## config.mk

```make
export PLATFORM = asap7
export DESIGN_NAME = rx_sd_ctrl
export DESIGN_NICKNAME = d
export VERILOG_FILES = /design/src/rtl/rx_sd_ctrl_pkg.sv /design/src/rtl/rx_sd_ctrl.sv
export SDC_FILE = /design/constraint.sdc
export NUM_CORES = 1
export LEC_CHECK = 0
export BUFFER_PORTS_ARGS = -buffer_cell BUFx2_ASAP7_75t_R
export CAP_MARGIN = 10
export CORE_MARGIN = 3
export CORE_UTILIZATION = 40
export CORNER = TC
export DETAILED_ROUTE_END_ITERATION = 16
export PLACE_DENSITY = 0.69
export SLEW_MARGIN = 5
export SYNTH_ARGS = -nofsm -noshare
export SYNTH_HDL_FRONTEND = slang
export SYNTH_SLANG_ARGS = --single-unit
```

## constraint.sdc

```tcl
# times in ps, capacitances in fF
create_clock -name clk -period 465 [get_ports clk]
set_input_delay 23.25 -clock clk [delete_from_list [all_inputs] [get_ports clk]]
set_output_delay 23.25 -clock clk [all_outputs]
set_load 3 [all_outputs]
```

## src/rtl/rx_sd_ctrl_pkg.sv

```systemverilog
// rx_sd_ctrl_pkg: state encodings and fixed timing constants for the Rx SD sequencer.
// Revision 1.0
`default_nettype none

package rx_sd_ctrl_pkg;

  typedef enum logic [2:0] {
    ST_INIT    = 3'd0,
    ST_IDLE    = 3'd1,
    ST_SETTLE  = 3'd2,
    ST_ACTIVE  = 3'd3,
    ST_HOLDOFF = 3'd4
  } state_t;

  localparam int INIT_RST_CYCLES = 2;

endpackage

`default_nettype wire

```

## src/rtl/rx_sd_ctrl.sv

```systemverilog
// rx_sd_ctrl: sequences the signal-strength detector config/reset and qualifies SD_flag into rx_en.
// Revision 1.0
`default_nettype none

module rx_sd_ctrl
  import rx_sd_ctrl_pkg::*;
#(
  parameter int                          WIDTH            = 16,
  parameter int                          MAX_WINDOW_WIDTH = 8,
  parameter int                          CNT_WIDTH        = 16,
  parameter logic [WIDTH-1:0]            DEF_THRESHOLD    = WIDTH'(2048),
  parameter logic [MAX_WINDOW_WIDTH-1:0] DEF_WINDOW       = MAX_WINDOW_WIDTH'(64)
) (
  input  logic                        clk,
  input  logic                        rst,
  input  logic [WIDTH-1:0]            cfg_threshold,
  input  logic [MAX_WINDOW_WIDTH-1:0] cfg_window,
  input  logic [CNT_WIDTH-1:0]        cfg_settle,
  input  logic [CNT_WIDTH-1:0]        cfg_timeout,
  input  logic                        cfg_update,
  input  logic                        SD_flag,
  input  logic                        frame_done,
  output logic [WIDTH-1:0]            sd_threshold,
  output logic [MAX_WINDOW_WIDTH-1:0] sd_window,
  output logic                        sd_rst,
  output logic                        rx_en,
  output logic                        sync_rst,
  output logic                        timeout_pulse,
  output logic [2:0]                  state
);

  state_t                        r_state;
  logic [CNT_WIDTH-1:0]          r_cnt;
  logic [CNT_WIDTH-1:0]          r_tcnt;
  logic [WIDTH-1:0]              r_shd_thr;
  logic [MAX_WINDOW_WIDTH-1:0]   r_shd_win;
  logic [CNT_WIDTH-1:0]          r_shd_settle;
  logic [CNT_WIDTH-1:0]          r_shd_timeout;
  logic                          r_pending;
  logic [WIDTH-1:0]              r_sd_threshold;
  logic [MAX_WINDOW_WIDTH-1:0]   r_sd_window;
  logic                          r_sd_rst;
  logic                          r_rx_en;
  logic                          r_sync_rst;
  logic                          r_timeout_pulse;

  logic                          w_apply;
  logic [WIDTH-1:0]              w_app_thr;
  logic [MAX_WINDOW_WIDTH-1:0]   w_app_win;
  logic                          w_tmo_hit;
  logic                          w_hold_done;
  logic                          w_tcnt_max;

  // An update arriving in IDLE is applied at once so it beats an SD_flag rise on the same cycle.
  assign w_apply     = r_pending | cfg_update;
  assign w_app_thr   = cfg_update ? cfg_threshold : r_shd_thr;
  assign w_app_win   = cfg_update ? cfg_window    : r_shd_win;
  assign w_tmo_hit   = (r_shd_timeout != '0) && (r_tcnt == r_shd_timeout - CNT_WIDTH'(1));
  assign w_hold_done = (r_sd_window == '0) ||
                       (r_cnt == CNT_WIDTH'(r_sd_window) - CNT_WIDTH'(1));
  assign w_tcnt_max  = &r_tcnt;

  always_ff @(posedge clk) begin
    if (rst) begin
      r_state         <= ST_INIT;
      r_cnt           <= '0;
      r_tcnt          <= '0;
      r_shd_thr       <= DEF_THRESHOLD;
      r_shd_win       <= DEF_WINDOW;
      r_shd_settle    <= '0;
      r_shd_timeout   <= '0;
      r_pending       <= 1'b0;
      r_sd_threshold  <= DEF_THRESHOLD;
      r_sd_window     <= DEF_WINDOW;
      r_sd_rst        <= 1'b1;
      r_rx_en         <= 1'b0;
      r_sync_rst      <= 1'b0;
      r_timeout_pulse <= 1'b0;
    end else begin
      r_sync_rst      <= 1'b0;
      r_timeout_pulse <= 1'b0;
      r_rx_en         <= (r_state == ST_ACTIVE);

      if (cfg_update) begin
        r_shd_thr     <= cfg_threshold;
        r_shd_win     <= cfg_window;
        r_shd_settle  <= cfg_settle;
        r_shd_timeout <= cfg_timeout;
        r_pending     <= 1'b1;
      end

      case (r_state)
        ST_INIT: begin
          if (r_cnt == CNT_WIDTH'(INIT_RST_CYCLES - 1)) begin
            r_state  <= ST_IDLE;
            r_sd_rst <= 1'b0;
            r_cnt    <= '0;
          end else begin
            r_cnt <= r_cnt + CNT_WIDTH'(1);
          end
        end

        ST_IDLE: begin
          if (w_apply) begin
            r_sd_threshold <= w_app_thr;
            r_sd_window    <= w_app_win;
            r_pending      <= 1'b0;
            r_state        <= ST_INIT;
            r_sd_rst       <= 1'b1;
            r_cnt          <= '0;
          end else if (SD_flag) begin
            r_state <= ST_SETTLE;
            r_cnt   <= '0;
          end
        end

        ST_SETTLE: begin
          if (!SD_flag) begin
            r_state <= ST_IDLE;
          end else if (r_cnt == r_shd_settle) begin
            r_state    <= ST_ACTIVE;
            r_sync_rst <= 1'b1;
            r_tcnt     <= '0;
          end else begin
            r_cnt <= r_cnt + CNT_WIDTH'(1);
          end
        end

        ST_ACTIVE: begin
          if (frame_done) begin
            r_tcnt <= '0;
          end else if (!w_tcnt_max) begin
            r_tcnt <= r_tcnt + CNT_WIDTH'(1);
          end
          if (!SD_flag) begin
            r_state <= ST_HOLDOFF;
            r_cnt   <= '0;
          end else if (w_tmo_hit && !frame_done) begin
            r_state         <= ST_HOLDOFF;
            r_timeout_pulse <= 1'b1;
            r_cnt           <= '0;
          end
        end

        ST_HOLDOFF: begin
          if (w_hold_done) begin
            r_state <= ST_IDLE;
            r_cnt   <= '0;
          end else begin
            r_cnt <= r_cnt + CNT_WIDTH'(1);
          end
        end

        default: begin
          r_state  <= ST_INIT;
          r_sd_rst <= 1'b1;
          r_cnt    <= '0;
        end
      endcase
    end
  end

  assign sd_threshold  = r_sd_threshold;
  assign sd_window     = r_sd_window;
  assign sd_rst        = r_sd_rst;
  assign rx_en         = r_rx_en;
  assign sync_rst      = r_sync_rst;
  assign timeout_pulse = r_timeout_pulse;
  assign state         = r_state;

endmodule

`default_nettype wire
```

### Yosys cells after proc, flatten, opt, wreduce, memory -nomap -nowiden

Cells that the tools add are included.

* logic and storage cells: 91
* register bits: 120
* memories: 0
* RAM bits: 0
* output and inout port bits: 31
* ROM bits: 0
* input port bits: 61
* bits in latches: 0

* multiply operators: 0
* muxes and demuxes: 33
* magnitude comparators: 0
* equality and inequality tests: 18
* divide/modulo/power cells: 0
* add/subtract/negate cells: 4
* bitwise gates (word level): 5
* shifts and indexed selects: 0
* reductions and logical operators: 17

Operator list (count)
* 2-to-1 mux 16 bit: 13
* case mux 16 bit (5 select lines): 1
* equality test 16 bit: 3
* adder 16 x 1 -> 16 bit, second input constant: 2
* case mux 16 bit (2 select lines): 1
* 2-to-1 mux 3 bit: 8
* equality test 16 x 1 -> 1 bit, second input constant: 1
* AND reduction 16 bit: 1
* nonzero test 16 bit: 1
* subtractor 16 x 1 -> 16 bit, second input constant: 1
* case mux 3 bit (5 select lines): 1
* != test 2 bit, second input constant: 6
* != test 3 bit, second input constant: 3
* OR reduction 3 bit: 3
* subtractor 8 x 1 -> 9 bit, second input constant: 1
* zero test 8 bit: 1
* 2-to-1 mux 8 bit: 1
* AND reduction 4 bit: 2
* 2-to-1 mux 1 bit: 7
* equality test 3 x 2 -> 1 bit, second input constant: 2
* AND reduction 5 bit: 1
* inverter 1 bit: 4
* equality test 3 x 1 -> 1 bit, second input constant: 1
* equality test 3 bit, second input constant: 1
* 10 further kinds: 11

### Longest topological paths before layout

Gate-level depths: netlist (run 1).

* word-level depth: 7
* depth in mapped cells: 11
* gate-level depth less buffers: 8

### Least setup slack after synthesis (run 1)

OpenSTA, ideal clock, no wires.

* path kind: reg2reg
* start point: register r_cnt[1]
* end point: register r_cnt[15]
* slack: 85.6 ps
* clock period less this slack: 379.4 ps
* stages on the path, launching flop included: 10
* data required time: 444.5 ps
* path buffers: 1
* data arrival time: 358.9 ps
* cell sequence: DFFHQNx1 -> BUFx3 -> OR5x1 -> OR4x1 -> OR3x1 -> OR3x1 -> OR3x1 -> OR4x1 -> INVx1 -> AO32x1

* word-level cells in the longest chain between the ends: 4
* elaborated cells on any way between the ends: 12
* classes of those cells: add/sub (1); eq/ne (4); mux (5); reduce/logical (2)

Ends and longest elaborated chain
* start: declaration: RTL line rx_sd_ctrl.sv:33 `logic [CNT_WIDTH-1:0] r_cnt;`
* start signal: assignment: RTL line rx_sd_ctrl.sv:99 `r_cnt <= r_cnt + CNT_WIDTH'(1);`
* start signal: assignment: RTL line rx_sd_ctrl.sv:125 `r_cnt <= r_cnt + CNT_WIDTH'(1);`
* start signal: assignment: RTL line rx_sd_ctrl.sv:150 `r_cnt <= r_cnt + CNT_WIDTH'(1);`
* adder 16 x 1 -> 16 bit / equality test 16 bit (equally long branches)
* 2-to-1 mux 16 bit / logical OR 1 bit (equally long branches): RTL line rx_sd_ctrl.sv:120, rx_sd_ctrl.sv:59
* 2-to-1 mux 16 bit (on tied branches): RTL line rx_sd_ctrl.sv:118, rx_sd_ctrl.sv:146
* case mux 16 bit (5 select lines): RTL line rx_sd_ctrl.sv:92 `case (r_state)`

Several ways; a longest one is shown, not always the timed one. The select of a mux whose other input is x is not followed.
A chain may end at the register's enable or synchronous reset.

### Worst setup path after layout (run 1)

* start point: register r_shd_timeout[2]
* end point: register r_cnt[6]

* word-level cells in the longest chain between the ends: 6
* elaborated cells on any way between the ends: 7
* classes of those cells: add/sub (1); eq/ne (2); reduce/logical (4)

Ends and longest elaborated chain
* start: declaration: RTL line rx_sd_ctrl.sv:38 `logic [CNT_WIDTH-1:0] r_shd_timeout;`
* start signal: assignment: RTL line rx_sd_ctrl.sv:88 `r_shd_timeout <= cfg_timeout;`
* subtractor 16 x 1 -> 16 bit: RTL line rx_sd_ctrl.sv:58 `assign w_tmo_hit = (r_shd_timeout != '0) && (r_tcnt == r_shd_timeout - CNT_WIDTH'(1));`
* equality test 16 bit: RTL line rx_sd_ctrl.sv:58
* logical AND 1 bit *: RTL line rx_sd_ctrl.sv:58
* logical AND 1 bit *: RTL line rx_sd_ctrl.sv:138 `end else if (w_tmo_hit && !frame_done) begin`
* != test 3 x 2 -> 1 bit (no source line) *
* AND reduction 4 bit (no source line) *

Every way passes the cells marked *; elsewhere a longest branch is shown, timed or not.

==> results of run 1 <==
-- path summary, 6_finish.rpt --
check / from / end / slack (ps) / depth (start not counted)
max reg2reg: r_shd_timeout[2] / r_cnt[6] / 50 / 8
min reg2reg: r_shd_thr[0] / r_shd_thr[0] / 66 / 2
min: cfg_settle[5] / r_shd_settle[5] / 3 / 4
max: r_shd_timeout[2] / r_cnt[6] / 50 / 8
-- critical path: stages (launching register included) --
cell and delay (ps):
DFFHQNx1 71, AND3x1 62, AND4x1 44, XNOR2x2 35
OA211x2 34, AND5x1 32, OAI22x1 60, AO21x1 31
AO32x1 24
-- cell usage after synthesis (all sizes together), types with 19 or more instances --
| master | number |
|---|---|
| NOR2 | 38 |
| AOI211 | 23 |
| NAND2 | 71 |
| DFFHQN | 120 |
| OA21 | 30 |
| AO21 | 29 |
| OA211 | 45 |
| OR2 | 19 |
| INV | 74 |
| AND4 | 23 |
| AND2 | 31 |
| BUF | 46 |
| XNOR2 | 35 |
| AND3 | 28 |
| OR3 | 26 |
-- power breakdown --
group	switching (uW)	internal, uW
Combinational	195	202
Clock	151	291
Sequential	32.7	358
-- repair_timing --
action,4_1_cts,5_1_grt
hold buffers,117,9
endpoints found under the hold margin,89,9
gates resized for setup,0,0
-- layout make-up --
cell class / count / area [um2] / area share (%)
inverter: 74 / 3.28 / 2.82
tap: 110 / 3.21 / 2.76
multi-input combinational: 470 / 51.1 / 43.9
clock buffer: 23 / 5.99 / 5.15
clock inverter: 9 / 1.18 / 1.02
timing repair buffer: 225 / 16.6 / 14.3
sequential: 120 / 35.0 / 30.1
-- metrics by stage --
step | hold WS, ps | cells | utilization (%)
CTS | 0.777 | 1022 | 51.3
detailed placement | 51.3 | 873 | 44.4
finish | 3.48 | 1031 | 51.6
global route | 0.0466 | 1031 | 51.6
floorplan | 24.7 | 710 | -
global placement | 51.1 | 873 | 44.4
-- kinds of logic after synthesis --
| group | after synthesis | share of synthesized area [%] |
|---|---|---|
| flops | 120 | 37.7 |
| compound gates | 162 | 21.0 |
| simple gates | 262 | 26.1 |
| buf+inv | 120 | 7.27 |
| xor+xnor | 46 | 7.95 |
-- state kept, by name (all words and copies together), names as in the netlist, 8 cells and up --
signal         cells
r_shd_win          8
r_cnt             16
r_shd_settle      16
r_shd_thr         16
r_tcnt            16
sd_threshold      16
sd_window          8
r_shd_timeout     16
-- layer usage --
layer  part of all wire [%]  global-route usage, %
M3                       51                   11.0
M4                      7.1                   2.08
M2                       34                   9.71
M7                        0                      0
M6                        0                      0
M5                      7.2                   2.83
==> impl_metrics.toml, run 1 <==
[floorplan]
row_count = 55
die_w_um = 21.2
die_h_um = 21.2
dieArea_um2 = 451
coreArea_um2 = 225
ios = 92
start_util_pct = 41.2

[global_routing]
grt_pass1_wl_um = 3120
track_usage_pct = 5.26
overflow = 0
grt_pass1_vias = 6590
grt_max_degree = 66

[pwr]
p_total_uw = 1230
ir_drop_v = 0.00343
leakagePower_uw = 0.102
power.density_nw_per_um2 = 10600

[finish]
fin_nets = 969
nFillCells = 1158
n_antenna_cell = 0
final_cell_mix = "217 x BUFx2, 120 x DFFHQNx1, 71 x INVx1, 71 x NAND2x1, 45 x OA211x2"
syn2layout_area_growth_pct = 25.3
drive_gt1_share_pct = 47.1
final_common_cell = "BUFx2"
design_area_um2 = 116

[drt]
wl_per_cell_um = 1.94
wl_m2_um = 688
wl_um = 2000
dr_wl_m3_um = 1030
vias = 6846
drc_errors = 0
dr.first_iter.drc_count = 154
final_antenna_net_count = 0
first_pass_iters = 4
viasPerCell = 6.64
wl_m4_um = 142

[synth]
yosysTopAreaCell = "DFFHQNx1"
synth_nets = 771
synthTopCellsByArea = "DFFHQNx1 38%, NAND2x1 6.7%, XNOR2x2 6.0%"
netlist.area_leader.share_pct = 37.7
synth_cells = 710
synthArstFlopShare_pct = 0
syn_area_um2 = 92.8
dominantRegCellSynth = "DFFHQNx1"
ys_warn_count = 1
synth-seq-cells = 120
ys_types = 35
avgSynthCellArea_um2 = 0.131
ys_seq_area_share_pct = 37.7

[placement]
port_buffers = 91
dp_slack_ps = 54.8
place_congestion = 0.538
dpl.hpwl_um = 1420
place_area_um2 = 100

[clocking]
ctsLongestPathBuffers = 2
cts-root-buf = "BUFx4"
cts_tree = "done"
numCtsBuffers = 17
insertion_delay_ps = 85
cts.sinks = 120
htree_levels = 4
postCtsSetupBuffers = 0
clk_pin_slew_worst_paths_ps = 16

[worst_setup_path]
arrival_ps = 484
worstPathMaxFanout = 16
crit_path_start_kind = "flip-flop"
required_ps = 534
critPathKind = "reg -> reg"
critPathCaptureType = "flip-flop"

[timing]
rsz0062_at_grt = "false"
clock.fmax_mhz = 2410
max_slew_margin_pct = 33.7
min_period_ps = 415
setup_slack_ps = 50.1
clock_skew_ps = 6.06
maxSlewViolCount = 0
finalHoldViolCount = 0
finalSetupViolCount = 0
tns_ps = 0
period_share_pct = 89.2
worst_slew_pin_slew_ps = 212

[outcome]
status = "completed"

[hold_path]
hold_path_class = "in -> reg"

[run]
drv_cap = 0
Note: power is estimated with default switching activity, not from simulation.
==> inputs of run 2 (changes only) <==
- ABC_AREA: not set -> 1
==> run 2 against run 1 <==
- synthesized area is 16% higher
- final cell count increased by 17%
- register-to-register slack worse by 20 ps
- first-iteration DRC count is 4.5% higher
- setup slack worse by 20 ps
- critical path type unchanged
- combinational power up 11%
==> impl_metrics.toml, run 2 <==
[synth]
syn_area_um2 = 108
ys_types = 33
netlist.area_leader.share_pct = 32.4
ys_warn_count = 1
avgSynthCellArea_um2 = 0.125
synth_cells = 863
synthTopCellsByArea = "DFFHQNx1 32%, NAND2x1 9.2%, NOR2x1 8.2%"
synth_common_cells = "120 x DFFHQNx1, 114 x NAND2x1, 106 x INVx1, 101 x NOR2x1, 56 x OA21x2"
yosysTopAreaCell = "DFFHQNx1"
yosysMostFrequentCell = "DFFHQNx1"
synth-seq-cells = 120
synthArstFlopShare_pct = 0
ys_seq_area_share_pct = 32.4
dominantRegCellSynth = "DFFHQNx1"
synth_nets = 924

[drt]
dr_wl_m3_um = 1090
wl_um = 2300
wl_m2_um = 910
dr.first_iter.drc_count = 161
viasPerCell = 6.33
vias = 7623
first_pass_iters = 4
wl_per_cell_um = 1.91
drc_errors = 0
wl_m4_um = 213
final_antenna_net_count = 0

[pwr]
p_total_uw = 1230
leakagePower_uw = 0.114
ir_drop_v = 0.00434
power.density_nw_per_um2 = 9310

[finish]
multi_input_area_um2 = 64.7
final_cell_mix = "222 x BUFx2, 120 x DFFHQNx1, 114 x NAND2x1"
fin_util_pct = 50.8
drive_gt1_share_pct = 40.7
fin_nets = 1134
nFillCells = 1329
syn2layout_area_growth_pct = 22.6
n_antenna_cell = 0
ff_latch_area_um2 = 35.0
final_common_cell = "BUFx2"

[hold_path]
hold_path_class = "in -> reg"
hold_depth = 4

[global_routing]
grt_pass1_wl_um = 3610
grt_pass1_vias = 7272
grt_max_degree = 65
track_usage_pct = 5.46
overflow = 0

[worst_setup_path]
critPathKind = "reg -> reg"
arrival_ps = 505
crit_path_start_kind = "flip-flop"
ff2ff_path_depth = 13
critPathCaptureType = "flip-flop"
worstPathMaxFanout = 18
required_ps = 534

[floorplan]
ios = 92
die_h_um = 22.4
die_w_um = 22.4
coreArea_um2 = 261
row_count = 59
start_util_pct = 41.4
dieArea_um2 = 503

[clocking]
cts_tree = "done"
insertion_delay_ps = 85
cts-root-buf = "BUFx4"
clk_pin_slew_worst_paths_ps = 17
htree_levels = 4
postCtsSetupBuffers = 0
numCtsBuffers = 17
cts.sinks = 120
ctsLongestPathBuffers = 2

[timing]
tns_ps = 0
rsz0062_at_grt = "false"
min_period_ps = 435
max_slew_margin_pct = 28.5
period_share_pct = 93.6
maxSlewViolCount = 0
worst_slew_pin_slew_ps = 229
clock_skew_ps = 6.52
clock.fmax_mhz = 2300
finalSetupViolCount = 0
finalHoldViolCount = 0

[run]
drv_cap = 0

[placement]
dpl.hpwl_um = 1680
place_congestion = 0.532
port_buffers = 91

[outcome]
status = "completed"
## run 2: repair_timing
item / in CTS / in global routing
hold buffers: 126 / 5
gates resized for setup: 0 / 0
hold endpoints to repair: 84 / 5
## run 2: critical path, cell delays in order (launching register included)
cell	delay, ps
DFFHQNx1	68
NAND2x2	29
NOR2x2	34
NAND3x2	45
NOR2x2	27
NAND2x2	18
NOR2x1	15
OAI21x1	21
AOI21x1	16
NAND2x1	15
OAI21x1	22
NAND3x2	56
OAI21x1	27
NOR2x2	14
## run 2: worst paths after layout
| kind | to | slack (ps) | from |
|---|---|---|---|
| max | r_cnt[2] | 30 | r_shd_timeout[1] |
| min | r_shd_timeout[7] | 5 | cfg_timeout[7] |
| max reg2reg | r_cnt[2] | 30 | r_shd_timeout[1] |
| min reg2reg | sd_threshold[14] | 52 | sd_threshold[14] |
## run 2: logic make-up (layout without fill, tap and decap cells)
family | Yosys count | in the layout | share of synthesized area (%)
AOI/OAI and AO/OA | 204 | 204 | 20.3
buffers and inverters | 149 | 372 | 7.62
and+or+nand+nor | 342 | 342 | 32.5
xor gates and xnor gates | 48 | 48 | 7.16
DFF | 120 | 120 | 32.4
## run 2: metrics by stage
step | cells | setup WS (ps) | hold slack, ps | area [um2]
finish | 1204 | 29.9 | 4.62 | 132
global route | 1204 | 14.4 | 0.0893 | 132
CTS | 1199 | 33.9 | 0.912 | 132
detailed placement | 1041 | 33.5 | 50.7 | 115
global placement | 1041 | 39.9 | 50.6 | 115
floorplan | 863 | 65.7 | 33.9 | 108
## run 2: metal layers
layer / track usage (%) / part of all wire, % / vias to the layer above
M1: - / - / 3188
M2: 11.6 / 40 / 4108
M3: 10.7 / 47 / 259
M4: 2.78 / 9.3 / 68
M5: 1.62 / 3.7 / 0
M6: 0 / 0 / 0
M7: 0 / 0 / -
## run 2: area by class of cell
type / instances / share of cell area, %
clock buffers: 19 / 3.21
repair buffers: 233 / 13.0
clock inverters: 13 / 2.28
flip-flops and latches: 120 / 26.4
inverters: 107 / 3.57
multi-input cells: 594 / 48.9
well taps: 118 / 2.60
## run 2: report_power, final
group / internal, uW / switching, uW
Combinational: 199 / 242
Clock: 215 / 168
Sequential: 367 / 41.7
Total: 781 / 451
==> inputs of run 3 (changes only) <==
- CORE_UTILIZATION: 40 -> 55
- PLACE_DENSITY: 0.69 -> 0.86
- clock period: 465 -> 410 ps (I/O delays scaled with it)
==> run 3 against run 2 <==
- the run now ends with negative setup slack unresolved
- wire length rose by 13%
- critical path type unchanged
- first-iteration DRC count rose by 38%
- highest routed layer is now M7
- flip-flop and latch count did not move
- sequential power rose by 12%
- largest power group unchanged
- largest cell class unchanged
==> impl_metrics.toml, run 3 (synthesis results as in run 2) <==
[outcome]
status = "complete, but fails checks"
violations = "negative setup slack"

[timing]
clock.fmax_mhz = 2350
finalHoldViolCount = 0
setup_slack_ps = -15.8
min_period_ps = 426
period_share_pct = 104
rsz0062_at_grt = "true"
tns_ps = -50.4
clock_skew_ps = 9.98
hold-worst-slack_ps = 1.41
finalSetupViolCount = 8
max_slew_margin_pct = 23.4
maxSlewViolCount = 0
worst_slew_pin_slew_ps = 245

[run]
drv_cap = 0

[clocking]
cts-root-buf = "BUFx4"
insertion_delay_ps = 88
cts.sinks = 120
ctsLongestPathBuffers = 2
cts_tree = "done"
numCtsBuffers = 17
clk_pin_slew_worst_paths_ps = 16
htree_levels = 4

[floorplan]
row_count = 50
dieArea_um2 = 400
start_util_pct = 57.4
die_w_um = 20.0
coreArea_um2 = 188
ios = 92
die_h_um = 20.0

[worst_setup_path]
r2r_setup_slack_ps = -16
worstPathMaxFanout = 7
crit_path_start_kind = "flip-flop"
required_ps = 483
worstReg2RegStart = "r_shd_timeout[5]"
critPathCaptureType = "flip-flop"
critPathKind = "reg -> reg"
ff2ff_path_depth = 13
arrival_ps = 499
reg2reg_to = "r_cnt[11]"

[hold_path]
hold_start = "cfg_timeout[14]"
hold_depth = 4
hold_path_class = "in -> reg"
holdPathEnd = "r_shd_timeout[14]"

[finish]
syn2layout_area_growth_pct = 26.2
fin_nets = 1188
nFillCells = 774
n_antenna_cell = 0
drive_gt1_share_pct = 44.0
final_common_cell = "BUFx2"
fin_util_pct = 72.4
final_cell_mix = "237 x BUFx2, 120 x DFFHQNx1, 110 x NAND2x1"

[global_routing]
grt_max_degree = 65
top_usage_layer = "M3"
grt_pass1_vias = 7700
grt_util_m4_pct = 3.40
track_usage_pct = 7.00
grt_pass1_wl_um = 3700
use_m2_pct = 13.1
gr-usage-m3_pct = 15.1
overflow = 0

[pwr]
leakagePower_uw = 0.121
power.density_nw_per_um2 = 10400
ir_drop_v = 0.00520

[placement]
port_buffers = 91
dp_slack_ps = 6.84
dpl.hpwl_um = 1640
place_congestion = 0.581

[drt]
wl_per_cell_um = 2.09
viasPerCell = 6.63
drc_errors = 0
vias = 8224
final_antenna_net_count = 0
dr.first_iter.drc_count = 222
first_pass_iters = 6
wl_um = 2600
## run 3: changes by cell type in the layout (fill, tap and decap cells not counted), moves of 4 or more
cell,delta
BUFx2,+15
BUFx3,+32
BUFx6f,+6
INVx6,+4
NAND2x1,-4
NAND2x2,+4
## run 3: what timing repair did
item                                    in CTS  in global routing
endpoints found under the setup margin       2                 20
setup buffers                                3                 17
hold endpoints to repair                    84                 17
cloned                                       0                  1
hold buffers                               129                 17
pin swaps                                    0                 21
gates resized for setup                      0                 11
## run 3: per-layer routing
metal	part of all wire, %	routed length, um
M5	4.9	126
M4	11	273
M3	53	1370
M6	0	0
M7	0.15	4
M2	32	825
## run 3: worst max-delay path by stage
stage	from	endpoint	slack [ps]
detailed placement	r_shd_timeout[5]	r_cnt[2]	7
global placement	r_shd_timeout[0]	r_cnt[10]	14
CTS	r_shd_timeout[5]	r_cnt[2]	2
floorplan	r_shd_timeout[1]	r_cnt[10]	11
global route	r_shd_timeout[0]	r_cnt[11]	-27
finish	r_shd_timeout[5]	r_cnt[11]	-16
## run 3: power breakdown
part / internal [uW] / switching, uW / leakage, uW
sequential: 416 / 41.4 / 0.0268
combinational: 259 / 302 / 0.0869
clock: 218 / 183 / 0.00776
total: 894 / 526 / 0.121
## run 3: layout make-up
cell class / count / area [um2] / share of cell area (%)
tap: 100 / 2.92 / 2.14
inverter: 107 / 4.72 / 3.47
multi-input combinational: 595 / 65.3 / 48.0
timing repair buffer: 286 / 22.0 / 16.1
sequential: 120 / 35.0 / 25.7
clock buffer: 18 / 3.81 / 2.80
clock inverter: 14 / 2.41 / 1.77
## run 3: worst max-delay path, cell delays in order (launching register included)
cell      delay [ps]
DFFHQNx1          62
NAND2x2           25
NOR2x2            19
NAND3x2           38
NOR3x2            34
BUFx6f            27
NAND2x2           16
AOI21x1           15
OAI21x1           18
NOR2x1            14
AOI21x1           38
NOR3x2            49
NAND2x1           31
AOI21x1           17
## run 3: per-stage QoR
| step | total power (uW) | cells | cell area [um2] |
|---|---|---|---|
| finish | 1420 | 1240 | 136 |
| CTS | 1390 | 1205 | 133 |
| global route | 1460 | 1240 | 136 |
| floorplan | 892 | 863 | 108 |
| global placement | 959 | 1041 | 117 |
| detailed placement | 964 | 1041 | 117 |
